$ cat config.mk
export PLATFORM = asap7
export DESIGN_NAME = f_d_reg
export DESIGN_NICKNAME = d
export VERILOG_FILES = /design/src/rtl/f_d_reg.sv
export SDC_FILE = /design/constraint.sdc
export NUM_CORES = 1
export LEC_CHECK = 0
export BUFFER_PORTS_ARGS = -buffer_cell BUFx4_ASAP7_75t_R
export CAP_MARGIN = 20
export CORE_MARGIN = 2.5
export CORE_UTILIZATION = 32
export CORNER = BC
export CTS_CLUSTER_SIZE = 30
export DETAILED_ROUTE_END_ITERATION = 8
export HOLD_SLACK_MARGIN = 3.0
export SYNTH_ARGS = -nofsm -noshare
export SYNTH_HDL_FRONTEND = slang
export SYNTH_SLANG_ARGS = --single-unit
$ cat constraint.sdc
# times in ps, capacitances in fF
create_clock -name clk -period 620 [get_ports clk]
set_input_delay 93 -clock clk [delete_from_list [all_inputs] [get_ports clk]]
set_output_delay 93 -clock clk [all_outputs]
set_load 3 [all_outputs]
$ cat src/rtl/f_d_reg.sv
// Fetch-to-decode pipeline register: captures F-stage instruction/PC, honours
// stall and flush, and presents flop-driven D-stage fields plus a stall counter.
module f_d_reg #(
  parameter logic [31:0] PC_RESET = 32'h0000_3000
) (
  input  logic        clk,
  input  logic        reset_n,
  input  logic        en,
  input  logic        flush,
  input  logic [31:0] F_instr,
  input  logic [31:0] F_pc,
  output logic [31:0] D_instr,
  output logic [31:0] D_pc,
  output logic [31:0] D_pc8,
  output logic [5:0]  D_opcode,
  output logic [4:0]  D_rs,
  output logic [4:0]  D_rt,
  output logic [4:0]  D_rd,
  output logic [5:0]  D_funct,
  output logic [15:0] D_imm16,
  output logic        D_extOp,
  output logic        D_valid,
  output logic [15:0] stall_cnt
);

  typedef struct packed {
    logic [31:0] instr;
    logic [31:0] pc;
    logic [31:0] pc8;
    logic        extOp;
    logic        valid;
  } dReg_t;

  localparam dReg_t BUBBLE = '{instr: 32'h0, pc: PC_RESET, pc8: PC_RESET + 32'd8,
                               extOp: 1'b0, valid: 1'b0};

  dReg_t dReg;
  logic  fExtOp;

  // andi/ori/xori/lui (6'h0C..6'h0F) zero-extend; everything else sign-extends.
  assign fExtOp = (F_instr[31:28] == 4'b0011) ? 1'b0 : 1'b1;

  // pc8 is registered alongside pc so the link value is flop-driven too.
  always_ff @(posedge clk) begin
    if (!reset_n) begin
      dReg      <= BUBBLE;
      stall_cnt <= 16'h0;
    end else if (flush) begin
      dReg      <= BUBBLE;
    end else if (!en) begin
      if (stall_cnt != 16'hFFFF) stall_cnt <= stall_cnt + 16'd1;
    end else begin
      dReg.instr <= F_instr;
      dReg.pc    <= F_pc;
      dReg.pc8   <= F_pc + 32'd8;
      dReg.extOp <= fExtOp;
      dReg.valid <= 1'b1;
    end
  end

  assign D_instr  = dReg.instr;
  assign D_pc     = dReg.pc;
  assign D_pc8    = dReg.pc8;
  assign D_extOp  = dReg.extOp;
  assign D_valid  = dReg.valid;
  assign D_opcode = dReg.instr[31:26];
  assign D_rs     = dReg.instr[25:21];
  assign D_rt     = dReg.instr[20:16];
  assign D_rd     = dReg.instr[15:11];
  assign D_funct  = dReg.instr[5:0];
  assign D_imm16  = dReg.instr[15:0];

endmodule

==> results of run 1 <==
==> layer usage <==
layer  track usage (%)  wire length [µm]  vias to the layer above
M2                13.4               907                     2993
M7                   0                 0                        -
M5                3.02               173                        4
M3                8.88               772                      336
M6                   0                 0                        2
M1                   -                 -                     2343
M4                4.44               299                      114
==> critical path: stages <==
cell     delay (ps)
BUFx4            34
INVx3            50
BUFx3            50
OR3x1            30
OA211x2          27
==> per-stage QoR <==
stage                     util, %  power, µW  worst slack, ps  cells  hold WS [ps]
after global placement       41.9        410              266    893          44.2
after detailed placement     42.0        411              305    894          44.3
after floorplan                 -        364              351    635          42.9
after global routing         43.0        587              349    910          47.6
after CTS                    43.0        575              367    910          45.2
final                        43.0        570              347    910          45.0
==> cell families (layout without fill, tap and decap cells) <==
group                     count (synthesis)  count (layout)  synth area share [%]
AOI/OAI and AO/OA                       137             137                  19.6
xor gates and xnor gates                 24              24                  4.97
buffers and inverters                   197             360                  14.3
DFF                                     111             111                  41.7
and+or+nand+nor                         166             166                  19.5
==> registers in the layout, summed over array words and instances, names as in the netlist <==
signal     cells
D_pc8         29
D_extOp        1
D_instr       32
D_valid        1
stall_cnt     16
D_pc          32
==> how the worst max path moves through the flow <==
stage               slack [ps]  cells past startpoint   endpoint  startpoint
finish                     347                      5   D_pc8[9]          en
detailed placement         305                      5   D_pc8[9]          en
CTS                        367                      6  D_pc8[30]     F_pc[6]
global placement           266                      5   D_pc8[9]          en
global route               349                      5   D_pc8[9]          en
floorplan                  351                      6  D_pc8[30]     F_pc[7]
==> cell usage in the layout (no fill, tap or decap), drive strengths merged, types with 2 or more instances in the layout <==
cell    instances
AND2            7
OA21           28
OA211          76
OR2             7
AO32            2
OR5             4
AND4           14
NAND2          78
DFFHQN        111
AO21           11
AND3           23
OR3            14
OAI21          12
AND5            6
BUF           238
INV           121
NOR2           10
OR4             2
XNOR2          12
XOR2           12
AOI21           8
==> cell type report <==
cell class                 instances  share of cell area, %
clock buffer                      10                   1.35
clock inverter                     6                  0.855
inverter                         116                   5.07
multi-input combinational        327                   34.0
sequential                       111                   32.2
tap                              112                   3.24
timing repair buffer             228                   23.3
==> power by group through the flow <==
stage          combinational, µW  clock (µW)  sequential, µW
4_1_cts                      115         175             286
5_1_grt                      119         182             287
3_5_place_dp                 114           0             296
6_report                     113         171             286
2_1_floorplan               67.8           0             296
3_3_place_gp                 114           0             296
==> summary.txt, run 1 <==
Status
  – Outcome: complete, no violations

Power
  – Register share of total power: 50.2%
  – Internal: 406 µW
  – Clock Power Share: 30.0%
  – Max VDD drop: 0.00147 V
  – Pleak: 0.0675 µW
  – Comb pwr share: 19.8%
  – Switching share of total power: 28.7%
  – Pwr dens: 5660 nW/µm²
  – NetSw: 164 µW

Hold path
  – Hold-critical path endpoint: D_pc8[27]
  – Hold path startpoint: D_pc8[27]
  – Hold crit path type: flip-flop to flip-flop
  – Hold Crit Depth: 2

Place
  – RD Place Congestion: 0.511
  – Dpl hpwl: 1720 µm
  – Area post-placement: 98.4 µm²
  – IO buf count: 224

Global routing
  – GR Util All Layers: 5.95%
  – First-pass GRT wire length: 3180 µm
  – Largest net degree at the start of global routing: 52
  – Vias in the first global route: 5,192
  – GRT overflow: 0

Logic synthesis
  – Synth Register Bits: 111
  – Synth warn: 1
  – Synthesized net count: 703
  – Most instantiated library cell after synthesis: INVx1
  – Synth top area share: 41.7%
  – Top post-synthesis cells by area: DFFHQNx1 42%, OA211x2 11%, NAND2x1 8.8%
  – Synth cell count leaders: 116 x INVx1, 111 x DFFHQNx1, 78 x BUFx2, 78 x NAND2x1, 76 x OA211x2
  – Ys flop type: DFFHQNx1
  – Synth Cell Area: 77.7 µm²
  – Unique masters post-synth: 27
  – Syn avg cell area: 0.122 µm²
  – Register area share after synthesis: 41.7%
  – Cells after Synth: 635
  – Async set-reset flop share out of synthesis: 0%
  – Yosys top cell by area: DFFHQNx1

Layout
  – Fin area: 101 µm²
  – Sequential Area: 32.4 µm²
  – Number of fill cells: 1,183
  – Share of cells above drive strength 1: 48.6%
  – Area occupied by multi-input gates: 34.3 µm²
  – Ant diodes: 0
  – Final Net Count: 861
  – Area Overhead vs Synth: 29.5%

Route
  – Initial drt markers: 155
  – Avg WL per Cell: 2.37 µm
  – Residual DRC: 0
  – Detailed-route wire length: 2150 µm
  – Vias post-DR: 5,792
  – DR vias/cell: 6.36
  – Drt first pass iters: 4
  – Antenna-violating nets left: 0

Clocking
  – CTS tree: done
  – Root Driver: BUFx4
  – CTS H-tree lvls: 3
  – CTS Hold Bufs: 0
  – Reg clk slew, reported paths: 26 ps
  – Clock Latency Late Sink: 53 ps
  – Post-CTS setup buffers: 0
  – Clock sink count: 111
  – CTS-repair resized insts: 0
  – Number of CTS-inserted buffers: 9
  – CTS max path bufs: 2

Timing
  – Worst Skew: 5.17 ps
  – Fmax: 3660 MHz
  – Setup total negative slack: 0 ps
  – Post-layout min period: 273 ps
  – Max-slew violations: 0
  – RSZ-0062 raised after global routing: no
  – Crit share post-route: 44.1%
  – Slew Limit Headroom: 61.7%
  – Fin. Hold Viols: 0
  – Worst-Margin Slew: 123 ps
  – # setup viols final: 0

Critical path
  – Worst setup EP type: flip-flop
  – Worst-path fanout max: 41
  – Reg2Reg Depth: 5
  – WP data required: 669 ps
  – Setup crit start kind: primary input
  – Critical Path AT: 323 ps
  – R2R setup slack: 395 ps
  – R2R Path Start: stall_cnt[5]
  – Crit Reg-Reg Endpoint: stall_cnt[14]
  – WS Path Type: primary input to flip-flop

Floorplanning
  – Initial Util: 33.2%
  – Num ports: 225
  – Die H: 20.6 µm
  – Die area: 424 µm²
  – Die width: 20.6 µm
  – Core Box Area: 234 µm²
  – Row cnt: 56

Job
  – Total of max-cap violations: 0
Note: power is estimated with default switching activity, not from simulation.
==> run 2, diff against run 1 <==
clock period = 262 ps   (was 620 ps; I/O delays follow)
==> run 2 against run 1 <==
Global-route usage increased by 0.11 points. Routed wire length increased by 2.0%. Sequential cell count unchanged. Total power increased by 130%. Worst setup slack got worse by 300 ps. Register-to-register slack got worse by 350 ps. Clock skew decreased by 0.77 ps. Combinational power increased by 140%. Sequential power increased by 140%. Utilization increased by 0.76 points. Count of clock-buffer cells in the layout decreased by 1. Critical path type is now flip-flop to flip-flop. Largest cell class unchanged.
==> summary.txt, run 2 (synthesis results as in run 1) <==
Hold path
  – Hold path startpoint: F_instr[5]
  – Hold crit path type: primary input to flip-flop
  – Hold-critical path endpoint: D_instr[5]
  – Hold Crit Depth: 2 (unchanged)

Clocking
  – Clock Latency Late Sink: 54 ps (about the same)
  – Clock sink count: 111 (unchanged)
  – CTS max path bufs: 2 (unchanged)
  – CTS tree: done
  – Root Driver: BUFx4
  – Reg clk slew, reported paths: 32 ps (+7 ps)
  – CTS-repair resized insts: 0 (unchanged)
  – Number of CTS-inserted buffers: 9 (unchanged)
  – CTS H-tree lvls: 3 (unchanged)

Critical path
  – Worst setup EP type: flip-flop
  – Worst-path fanout max: 6 (-85%)
  – Setup crit start kind: flip-flop
  – Critical Path AT: 268 ps (-55 ps)
  – R2R Path Start: stall_cnt[6]
  – Top cell by count, worst path: OR5x1
  – Critical path, cell by cell: OR5x1, OR3x1, OR5x1, OAI21x1, AND3x2
  – Crit Reg-Reg Endpoint: stall_cnt[14]
  – CP max stage delay: 52 ps (+2 ps)
  – WS Path Type: flip-flop to flip-flop
  – R2R setup slack: 42 ps (-353 ps)
  – WP data required: 310 ps (-360 ps)
  – Slowest CP cell: DFFHQNx1
  – Reg2Reg Depth: 5 (unchanged)

Floorplanning
  – Die H: 20.6 µm (unchanged)
  – Initial Util: 33.2% (unchanged)
  – Die width: 20.6 µm (unchanged)
  – Core Box Area: 234 µm² (unchanged)
  – Num ports: 225 (unchanged)
  – Row cnt: 56 (unchanged)
  – Die area: 424 µm² (unchanged)

Place
  – IO buf count: 224 (unchanged)
  – RD Place Congestion: 0.524 (+2.5%)
  – Dpl hpwl: 1770 µm (+3.1%)

Timing
  – Worst Skew: 4.40 ps (-0.772 ps)
  – Crit share post-route: 84.0%
  – Max-slew violations: 0 (unchanged)
  – Slew Limit Headroom: 68.9% (+7.3 points)
  – RSZ-0062 raised after global routing: no
  – Worst-Margin Slew: 99.5 ps (-23.2 ps)
  – # setup viols final: 0 (unchanged)
  – Fin. Hold Viols: 0 (unchanged)
  – Fmax: 4540 MHz
  – Post-layout min period: 220 ps
  – Setup total negative slack: 0 ps (unchanged)

Route
  – Drt first pass iters: 4 (unchanged)
  – Antenna-violating nets left: 0 (unchanged)
  – DR vias/cell: 6.31 (-0.81%)
  – Avg WL per Cell: 2.37 µm (+0.23%)
  – Residual DRC: 0 (unchanged)
  – Vias post-DR: 5,846 (+0.93%)
  – Initial drt markers: 126 (-19%)
  – Detailed-route wire length: 2200 µm (+2.0%)

Global routing
  – First-pass GRT wire length: 3230 µm (+1.5%)
  – GRT overflow: 0 (unchanged)
  – Largest net degree at the start of global routing: 60 (+15%)
  – Vias in the first global route: 5,273 (+1.6%)
  – GR Util All Layers: 6.06% (+0.11 points)

Layout
  – Final Net Count: 877 (+1.9%)
  – Ant diodes: 0 (unchanged)
  – Share of cells above drive strength 1: 49.6% (+1.0 points)
  – Sequential Area: 32.4 µm² (unchanged)
  – Most frequent cells in the layout: 233 x BUFx4, 115 x INVx1, 111 x DFFHQNx1
  – Commonest non-fill, non-tap cell in the layout: BUFx4
  – Final core occ: 43.7% (+0.76 points)
  – Area Overhead vs Synth: 31.8%
  – Number of fill cells: 1,231 (+4.1%)
  – Area occupied by multi-input gates: 34.3 µm² (unchanged)

Status
  – Outcome: complete, no violations

Power
  – Pleak: 0.0685 µW (+1.5%)
  – Pwr dens: 12,900 nW/µm² (+130%)
  – Max VDD drop: 0.00402 V (+170%)

Job
  – Total of max-cap violations: 0 (unchanged)
[run 2: cell count changes in the layout (fill, tap and decap cells not counted), sizes merged]
cell,previous run,this run
BUF,238,253
CKINVDC,1,4
INV,121,119
[run 2: power by group]
part	switching (µW)	internal (µW)
sequential	14.7	662
clock	263	114
combinational	126	146
[run 2: layer usage]
layer / vias to the layer above / wire length, µm / part of all wire, % / track usage (%)
M1: 2374 / - / - / -
M2: 3006 / 866 / 39 / 12.9
M3: 337 / 819 / 37 / 9.49
M4: 121 / 344 / 16 / 5.06
M5: 4 / 164 / 7.5 / 2.85
M6: 4 / 0 / 0 / 0
M7: - / 0 / 0 / 0
[run 2: area by class of cell]
type	count	area share (%)
inverter	116	4.98
clock buffer	9	0.897
tap	112	3.19
multi-input combinational	327	33.4
clock inverter	7	1.59
sequential	111	31.6
timing repair buffer	244	24.3
[run 2: worst max-delay path by stage]
stage / startpoint / to / slack (ps) / cells past startpoint
CTS: stall_cnt[6] / stall_cnt[14] / 43 / 5
global placement: F_pc[6] / D_pc8[31] / 35 / 7
floorplan: F_pc[7] / D_pc8[30] / 47 / 6
detailed placement: F_pc[6] / D_pc8[31] / 34 / 7
finish: stall_cnt[6] / stall_cnt[14] / 42 / 5
global route: stall_cnt[6] / stall_cnt[14] / 37 / 5
[run 2: critical path: cells and delay by family (launching register included)]
kind / cells / cell delay (ps)
DFF: 1 / 52
AOI/OAI and AO/OA: 1 / 13
and+or+nand+nor: 4 / 147
[run 2: repair_timing]
action	in CTS	in global routing
endpoints found under the hold margin	0	5
setup buffers	0	0
hold buffers	0	5
[run 2: through the flow]
| stage | cells | power (µW) | setup WS (ps) | hold slack (ps) | cell area [µm²] |
|---|---|---|---|---|---|
| floorplan | 635 | 860 | 46.7 | 42.9 | 77.7 |
| finish | 926 | 1330 | 41.8 | 6.57 | 102 |
| CTS | 921 | 1340 | 42.9 | 6.25 | 102 |
| global placement | 905 | 975 | 35.3 | 44.8 | 99.5 |
| global route | 926 | 1370 | 36.5 | 3.08 | 102 |
| detailed placement | 905 | 975 | 34.4 | 45.0 | 99.5 |
==> run 3, diff against run 2 <==
clock period = 224 ps   (was 262 ps; I/O delays follow)
==> run 3 against run 2 <==
Global-route usage grew 0.12 points. Clock skew shrank 0.34 ps. Critical endpoint unchanged. Largest power group unchanged. Largest cell class unchanged. Non-clock buffer count grew 46. Critical path depth is the same.
==> summary.txt, run 3 (synthesis results as in run 1) <==
Timing
  – RSZ-0062 raised after global routing: no
  – Crit share post-route: 87.9% (+3.8 points)
  – Fin. Hold Viols: 0 (unchanged)
  – WHS: 5.30 ps (-1.27 ps)
  – Worst-Margin Slew: 64.9 ps (-34.6 ps)
  – # setup viols final: 0 (unchanged)
  – Fmax: 5080 MHz (+12%)
  – Setup total negative slack: 0 ps (unchanged)
  – Worst Skew: 4.06 ps (-0.336 ps)
  – Slew Limit Headroom: 79.7% (+11 points)
  – Max-slew violations: 0 (unchanged)
  – Post-layout min period: 197 ps (-23.4 ps)

Status
  – Outcome: complete, no violations

Floorplanning
  – Initial Util: 33.2% (unchanged)
  – Core Box Area: 234 µm² (unchanged)
  – Row cnt: 56 (unchanged)
  – Die H: 20.6 µm (unchanged)
  – Die area: 424 µm² (unchanged)
  – Die width: 20.6 µm (unchanged)
  – Num ports: 225 (unchanged)

Route
  – Initial drt markers: 142 (+13%)
  – Antenna-violating nets left: 0 (unchanged)
  – DR vias/cell: 6.22 (-1.4%)
  – Drt first pass iters: 4 (unchanged)
  – Detailed-route wire length: 2240 µm (+1.9%)
  – Avg WL per Cell: 2.30 µm (-3.0%)
  – Vias post-DR: 6,048 (+3.5%)
  – Residual DRC: 0 (unchanged)

Clocking
  – Number of CTS-inserted buffers: 9 (unchanged)
  – CTS max path bufs: 2 (unchanged)
  – Root Driver: BUFx4
  – Clock sink count: 111 (unchanged)
  – CTS tree: done
  – CTS Hold Bufs: 30 (+30)
  – Clock Latency Late Sink: 53 ps (about the same)
  – CTS H-tree lvls: 3 (unchanged)
  – Post-CTS setup buffers: 0 (unchanged)
  – Reg clk slew, reported paths: 27 ps (-6 ps)
  – CTS-repair resized insts: 0 (unchanged)

Global routing
  – Vias in the first global route: 5,392 (+2.3%)
  – GRT overflow: 0 (unchanged)
  – M4 Use GR: 5.04% (-0.027 points)
  – Grt peak-use layer: M2
  – GR Util All Layers: 6.18% (+0.12 points)
  – Largest net degree at the start of global routing: 38 (-37%)
  – GR M3 Demand/Resource: 9.82% (+0.33 points)
  – M2 usage: 13.1% (+0.21 points)
  – First-pass GRT wire length: 3300 µm (+2.2%)

Critical path
  – WS Path Type: flip-flop to flip-flop
  – Critical Path AT: 243 ps (-25 ps)
  – Setup crit start kind: flip-flop
  – Top cell by count, worst path: OR5x1
  – Slowest CP cell: OR5x1
  – WP data required: 270 ps (-39 ps)
  – Worst setup EP type: flip-flop
  – Worst-path fanout max: 6 (unchanged)
  – Critical path, cell by cell: OR5x1, OR3x1, OR5x1, OAI21x1, AND3x2
  – CP max stage delay: 50 ps (-2 ps)

Place
  – RD Place Congestion: 0.540 (+3.0%)
  – Dpl hpwl: 1820 µm (+2.6%)
  – IO buf count: 224 (unchanged)

Hold path
  – Hold crit path type: primary input to flip-flop

Layout
  – Final Net Count: 923 (+5.2%)
  – Final core occ: 45.0% (+1.3 points)
  – Most frequent cells in the layout: 233 x BUFx4, 115 x INVx1, 111 x DFFHQNx1
  – Ant diodes: 0 (unchanged)
  – Area Overhead vs Synth: 35.8%
  – Share of cells above drive strength 1: 52.3% (+2.7 points)
  – Commonest non-fill, non-tap cell in the layout: BUFx4

Power
  – Final Power: 1560 µW (+18%)
  – Max VDD drop: 0.00466 V (+16%)
  – Pleak: 0.0718 µW (+4.7%)
  – Pwr dens: 14,800 nW/µm² (+15%)

Job
  – Total of max-cap violations: 0 (unchanged)
## run 3: final cells by class
| cell class | count | area [µm²] |
|---|---|---|
| inverters | 116 | 5.10 |
| clock buffers | 9 | 0.919 |
| multi-input cells | 327 | 34.3 |
| flip-flops and latches | 111 | 32.4 |
| clock inverters | 7 | 1.22 |
| well taps | 112 | 3.27 |
| fillers | 1189 | 129 |
| repair buffers | 290 | 28.4 |
## run 3: where the power goes
part	leakage [µW]	internal, µW	switching, µW
sequential	0.0180	774	16.6
combinational	0.0523	180	153
clock	0.00145	133	307
total	0.0718	1090	477
## run 3: critical path, delay by kind of cell (launching register included)
kind | cells | cell delay (ps)
AO/OA/AOI/OAI | 1 | 13
flip-flops | 1 | 41
AND/OR/NAND/NOR | 4 | 135
## run 3: path summary, 6_finish.rpt
check               start            end  slack [ps]  cells past startpoint
max          stall_cnt[7]  stall_cnt[14]          27                      5
min           F_instr[19]    D_instr[19]           5                      2
min reg2reg     D_pc8[25]      D_pc8[25]          45                      2
max reg2reg  stall_cnt[7]  stall_cnt[14]          27                      5
## run 3: per-stage QoR
stage / setup WS, ps / area [µm²] / instances
CTS: 27.6 / 105 / 967
finish: 27.2 / 106 / 972
detailed placement: 9.93 / 101 / 921
floorplan: 9.78 / 77.7 / 635
global route: 22.0 / 106 / 972
global placement: 10.5 / 101 / 921
## run 3: routing by layer
layer | vias up | wire length [µm]
M6 | 0 | 0
M7 | - | 0
M4 | 124 | 344
M1 | 2466 | -
M5 | 2 | 149
M2 | 3119 | 883
M3 | 337 | 860
